[src/rtl/seq_pkg.sv]
// seq_pkg: shared constants, mode encoding and width helper for the sequence detector.
package seq_pkg;
  typedef enum logic {NON_OVERLAP = 1'b0, OVERLAP = 1'b1} mode_e;
  localparam logic [7:0] DEF_PATTERN_C = 8'b0000_1010;
  localparam int DEF_LEN_C = 4;
  function automatic int len_w(input int max_len);
    return $clog2(max_len + 1);
  endfunction
endpackage

[src/rtl/sat_counter.sv]
// sat_counter: saturating up-counter with synchronous clear; a coincident increment wins over clear.
module sat_counter #(
  parameter int W = 16
) (
  input  logic         clk,
  input  logic         rst,
  input  logic         inc,
  input  logic         clr,
  output logic [W-1:0] q
);
  logic [W-1:0] q_q, q_d;
  always_comb q_d = clr ? (inc ? W'(1) : '0) : (inc && ~&q_q) ? q_q + W'(1) : q_q;
  always_ff @(posedge clk or posedge rst)
    if (rst) q_q <= '0;
    else     q_q <= q_d;
  assign q = q_q;
endmodule

[src/rtl/seq_detect_param.sv]
// seq_detect_param: runtime-configurable serial pattern detector with overlap mode and match counter.
module seq_detect_param
  import seq_pkg::*;
#(
  parameter int                 MAX_LEN     = 8,
  parameter int                 CNT_W       = 16,
  parameter logic [MAX_LEN-1:0] DEF_PATTERN = MAX_LEN'(DEF_PATTERN_C),
  parameter int                 DEF_LEN     = DEF_LEN_C,
  parameter bit                 DEF_OVERLAP = 1'b1
) (
  input  logic                        clk,
  input  logic                        rst,
  input  logic                        din_valid,
  input  logic                        din,
  input  logic                        cfg_we,
  input  logic [MAX_LEN-1:0]          cfg_pattern,
  input  logic [len_w(MAX_LEN)-1:0]   cfg_len,
  input  logic                        cfg_overlap,
  input  logic                        cnt_clr,
  output logic                        dout,
  output logic [CNT_W-1:0]            match_cnt,
  output logic                        cfg_err
);
  localparam int LW = len_w(MAX_LEN);
  logic [MAX_LEN-1:0] hist_q, hist_d, pat_q, pat_d, hist_sh, mask;
  logic [LW-1:0]      fill_q, fill_d, len_q, len_d, fill_inc;
  mode_e              ovl_q, ovl_d;
  logic               err_q, err_d, dout_q, hit;
  always_comb begin
    hist_sh  = {hist_q[MAX_LEN-2:0], din};
    fill_inc = (fill_q == LW'(MAX_LEN)) ? fill_q : fill_q + LW'(1);
    mask     = ~({MAX_LEN{1'b1}} << len_q);
    hit      = din_valid && !cfg_we && !err_q && (fill_inc >= len_q) && (((hist_sh ^ pat_q) & mask) == '0);
    hist_d   = cfg_we ? '0 : din_valid ? hist_sh : hist_q;
    fill_d   = cfg_we ? '0 : !din_valid ? fill_q : (hit && ovl_q == NON_OVERLAP) ? '0 : fill_inc;
    pat_d    = cfg_we ? cfg_pattern : pat_q;
    len_d    = cfg_we ? cfg_len : len_q;
    ovl_d    = cfg_we ? mode_e'(cfg_overlap) : ovl_q;
    err_d    = cfg_we ? (cfg_len < LW'(2) || cfg_len > LW'(MAX_LEN)) : err_q;
  end
  always_ff @(posedge clk or posedge rst)
    if (rst) begin
      hist_q <= '0;
      fill_q <= '0;
      pat_q  <= DEF_PATTERN;
      len_q  <= LW'(DEF_LEN);
      ovl_q  <= mode_e'(DEF_OVERLAP);
      err_q  <= 1'b0;
      dout_q <= 1'b0;
    end else begin
      hist_q <= hist_d;
      fill_q <= fill_d;
      pat_q  <= pat_d;
      len_q  <= len_d;
      ovl_q  <= ovl_d;
      err_q  <= err_d;
      dout_q <= hit;
    end
  sat_counter #(.W(CNT_W)) u_cnt (
    .clk(clk),
    .rst(rst),
    .inc(hit),
    .clr(cnt_clr),
    .q  (match_cnt)
  );
  assign dout    = dout_q;
  assign cfg_err = err_q;
endmodule

[config.mk]
export PLATFORM = asap7
export DESIGN_NAME = seq_detect_param
export DESIGN_NICKNAME = d
export VERILOG_FILES = /design/src/rtl/seq_pkg.sv /design/src/rtl/sat_counter.sv /design/src/rtl/seq_detect_param.sv
export SDC_FILE = /design/constraint.sdc
export NUM_CORES = 1
export LEC_CHECK = 0
export BUFFER_PORTS_ARGS = -buffer_cell BUFx2_ASAP7_75t_R
export CAP_MARGIN = 15
export CORE_MARGIN = 1.5
export CORE_UTILIZATION = 24
export CORNER = TC
export DETAILED_ROUTE_END_ITERATION = 16
export GPL_TIMING_DRIVEN = 0
export SYNTH_ARGS = -nofsm -noshare
export SYNTH_HDL_FRONTEND = slang
export SYNTH_SLANG_ARGS = --single-unit
[constraint.sdc]
# times in ps, capacitances in fF
create_clock -name clk -period 420 [get_ports clk]
set_input_delay 84 -clock clk [delete_from_list [all_inputs] [get_ports clk]]
set_output_delay 84 -clock clk [all_outputs]
set_load 3 [all_outputs]
==> impl_results.md <==
* Critical path required time at 464 ps
* Die Height at 15.0 um
* Max FO, Critical Path at 10
* Kind of critical path: reg2reg
* Total gr overflow at 0
* Critical path data arrival time at 452 ps
* Mapped cell area at 34.5 um2
* Root buf cell: BUFx4
* Gpl congestion at 0.530
* GRT M3 Usage at 7.80%
* Vias/cell at 5.85
* Synth Warn # at 1
* Iter 0 DRT Violations at 84
* Hold Path Class: in2async
* Ant diodes at 0
* First-pass GRT wire length at 1.15 mm
* Routed WL per cell at 1.65 um
* Std-Cell Core Area at 139 um2
* TritonCTS Buffers at 5
* Skew-Pair Late Insertion Delay at 58 ps
* FF-to-FF End: u_cnt.q[7]
* Maximum clock path buffer count at 2
* Max Clock Skew at 3.99 ps
* Yosys top cell area share at 46.1%
* FFs w/ async S/R, synth at 100%
* Largest delay contributor family on the critical path: simple AND/OR/NAND/NOR gates
* CP dominant cell by count: OR5x1
* # setup viols final at 0
* Worst stage delay on the critical path at 66 ps
* M4 usage at 1.50%
* Slew @ Worst Pin at 68.5 ps
* Hold buffer count at CTS at 0
* Sink Count at 42
* CTS H-tree depth at 2
* Top post-synthesis cells by area: DFFASRHQNx1 (46%), NAND2x1 (7.9%), AO21x1 (5.8%)
* Residual DRC count at 0
* DR pass1 iterations at 4
* Dpl hpwl at 536 um
* Via count at 2,474
* Max-Cap Viols at 0
* Post-Route WL at 697 um
* Peak supply drop at 1.27 mV
* CTS tree: done
* IO Port Bufs at 36
* Largest net degree at the start of global routing at 31
* Final hold vios at 0
* FF-to-FF path depth at 9
* Setup TNS at 0 ps
* P&R area growth vs syn at 24.4%
* Vias in the first global route at 2,394
* Routed Antenna Nets at 0
* Fill cells at 646
* Avg Inst Size Synth at 0.140 um2
* Cell taking the most area after synthesis: DFFASRHQNx1
* Crit path from: u_cnt.q[0]
* Die area at 225 um2
* WHS at 34.7 ps
* Max-slew headroom at 78.6%
* FF-to-FF setup slack at 12 ps
* Tot GR Track Use at 3.84%
* Fin. max-slew vios at 0
* Critical path startpoint category: register
* M2 Usage GRT at 8.28%
* Register area share after synthesis at 46.1%
* Synth unique cells at 29
* CP Cell Sequence: OR5x1, OR5x1, OR5x1, OR4x1, AND3x1, BUFx6f, BUFx12f, NAND3x1, AND3x2
* Tmin final at 408 ps
* Num rows at 43
* Ys flop type: DFFASRHQNx1
* Initial Util at 24.9%
* Busiest layer in global routing: M2
* Post-route clock period utilization at 97.2%
* Pwr/cell area at 4650 nW/um2
* Synth Register Bits at 42
* Nature of the critical path endpoint: register
* Launching point of the worst reg2reg path: u_cnt.q[0]
* Cell count after synthesis at 246
* Nets@finish at 355
* CP Capture Point: u_cnt.q[7]
* I/O Pins at 37
* Leak at 30.5 nW
* Status: finished, final reports clean
* Share of cells above drive strength 1 at 33.2%
* Die X at 15.0 um
* Cell count along the critical path at 9
* Buf+Inv Stages, Crit Path at 2
* CP max-delay cell: DFFASRHQNx1
* Clk pin slew, worst setup/hold paths at 26 ps
* Max Fclk at 2450 MHz
## synthesized netlist by cell type, types with 2 or more instances
master	count
OA211x2	7
BUFx6f	2
OAI21x1	2
INVx1	35
OR5x1	4
NOR2x1	7
AND3x1	17
XNOR2x2	8
NAND2x1	31
OR3x1	5
BUFx2	9
OA21x2	19
OR2x2	2
AND2x2	8
AOI21x1	5
DFFASRHQNx1	42
AND4x1	3
AO32x1	5
AO21x1	23
OR4x1	3
## worst min-delay path by stage
stage | startpoint | slack (ps) | endpoint | depth (start not counted)
2_1_floorplan | u_cnt.q[11] | 59 | u_cnt.q[11] | 1
3_3_place_gp | u_cnt.q[11] | 62 | u_cnt.q[11] | 1
3_5_place_dp | u_cnt.q[8] | 62 | u_cnt.q[8] | 1
4_1_cts | rst | 35 | hist_q[2] | 2
5_1_grt | rst | 34 | pat_q[6] | 2
6_report | rst | 35 | pat_q[6] | 2
## logic make-up after synthesis
kind of cell	Yosys count	share of synthesized area (%)
simple gates	82	21.6
buf+inv	47	7.94
flops	42	46.1
compound gates	65	20.1
xor+xnor	9	4.18
other cells	1	0.127
## layout make-up
class / count / area [um2] / share of cell area (%)
buffer: 12 / 1.21 / 2.82
clock buffer: 6 / 0.583 / 1.36
clock inverter: 2 / 0.160 / 0.373
inverter: 35 / 1.55 / 3.60
multi-input combinational: 156 / 15.8 / 36.8
sequential: 42 / 15.9 / 37.0
tap: 86 / 2.51 / 5.83
tie: 42 / 1.84 / 4.27
timing repair buffer: 42 / 3.38 / 7.87
## cell usage in the layout (no fill, tap or decap), drive strengths merged
cell type,instances
AO211,1
OR2,2
AO31,1
OR3,5
OA211,7
AO32,5
INV,37
OR4,3
NAND2,31
AND3,18
OAI21,2
OA22,1
XOR2,1
OR5,4
OA21,19
BUF,60
AO21,23
AND2,8
DFFASRHQN,42
NOR2,7
AO221,1
AND4,3
AOI21,5
TIEHI,42
XNOR2,8
NAND3,1
## metrics by stage
stage	instance area, um2	setup WS (ps)	total power, W	util (%)	instances
3_5_place_dp	41.8	-15.7	0.000136	30.2	410
4_1_cts	42.9	1.40	0.000201	31.0	422
3_3_place_gp	41.5	-13.2	0.000134	29.9	409
2_1_floorplan	36.3	7.11	0.000126	-	287
6_report	43.0	11.9	0.000200	31.0	423
5_1_grt	43.0	-0.175	0.000207	31.0	423
## registers in the layout, indices dropped and copies added (netlist names)
signal   flops
u_cnt.q     16
pat_q        8
hist_q       7
fill_q       4
len_q        4
cfg_err      1
dout         1
ovl_q        1
## report_power, final
group	total, W	switching (W)	internal [W]
Clock	0.0000668	0.0000407	0.0000261
Combinational	0.0000438	0.0000219	0.0000218
Sequential	0.0000894	0.00000469	0.0000847
Total	0.000200	0.0000673	0.000133
## layer usage
layer  up-vias  part of all wire (%)  wire length (um)
M6           0                     0                 0
M4          25                   7.6                53
M5           0                   2.7                19
M1         962                     -                 -
M7           -                     0                 0
M3         114                    50               347
M2        1373                    40               277
## timing repair
| item | 4_1_cts | 5_1_grt |
|---|---|---|
| endpoints found under the hold margin | 0 | 0 |
| cloned | 0 | 0 |
| resized for setup | 0 | 0 |
| setup endpoints to repair | 14 | 12 |
| pin swaps | 0 | 3 |
| setup buffers | 4 | 1 |
Note: power is estimated with default switching activity, not from simulation.
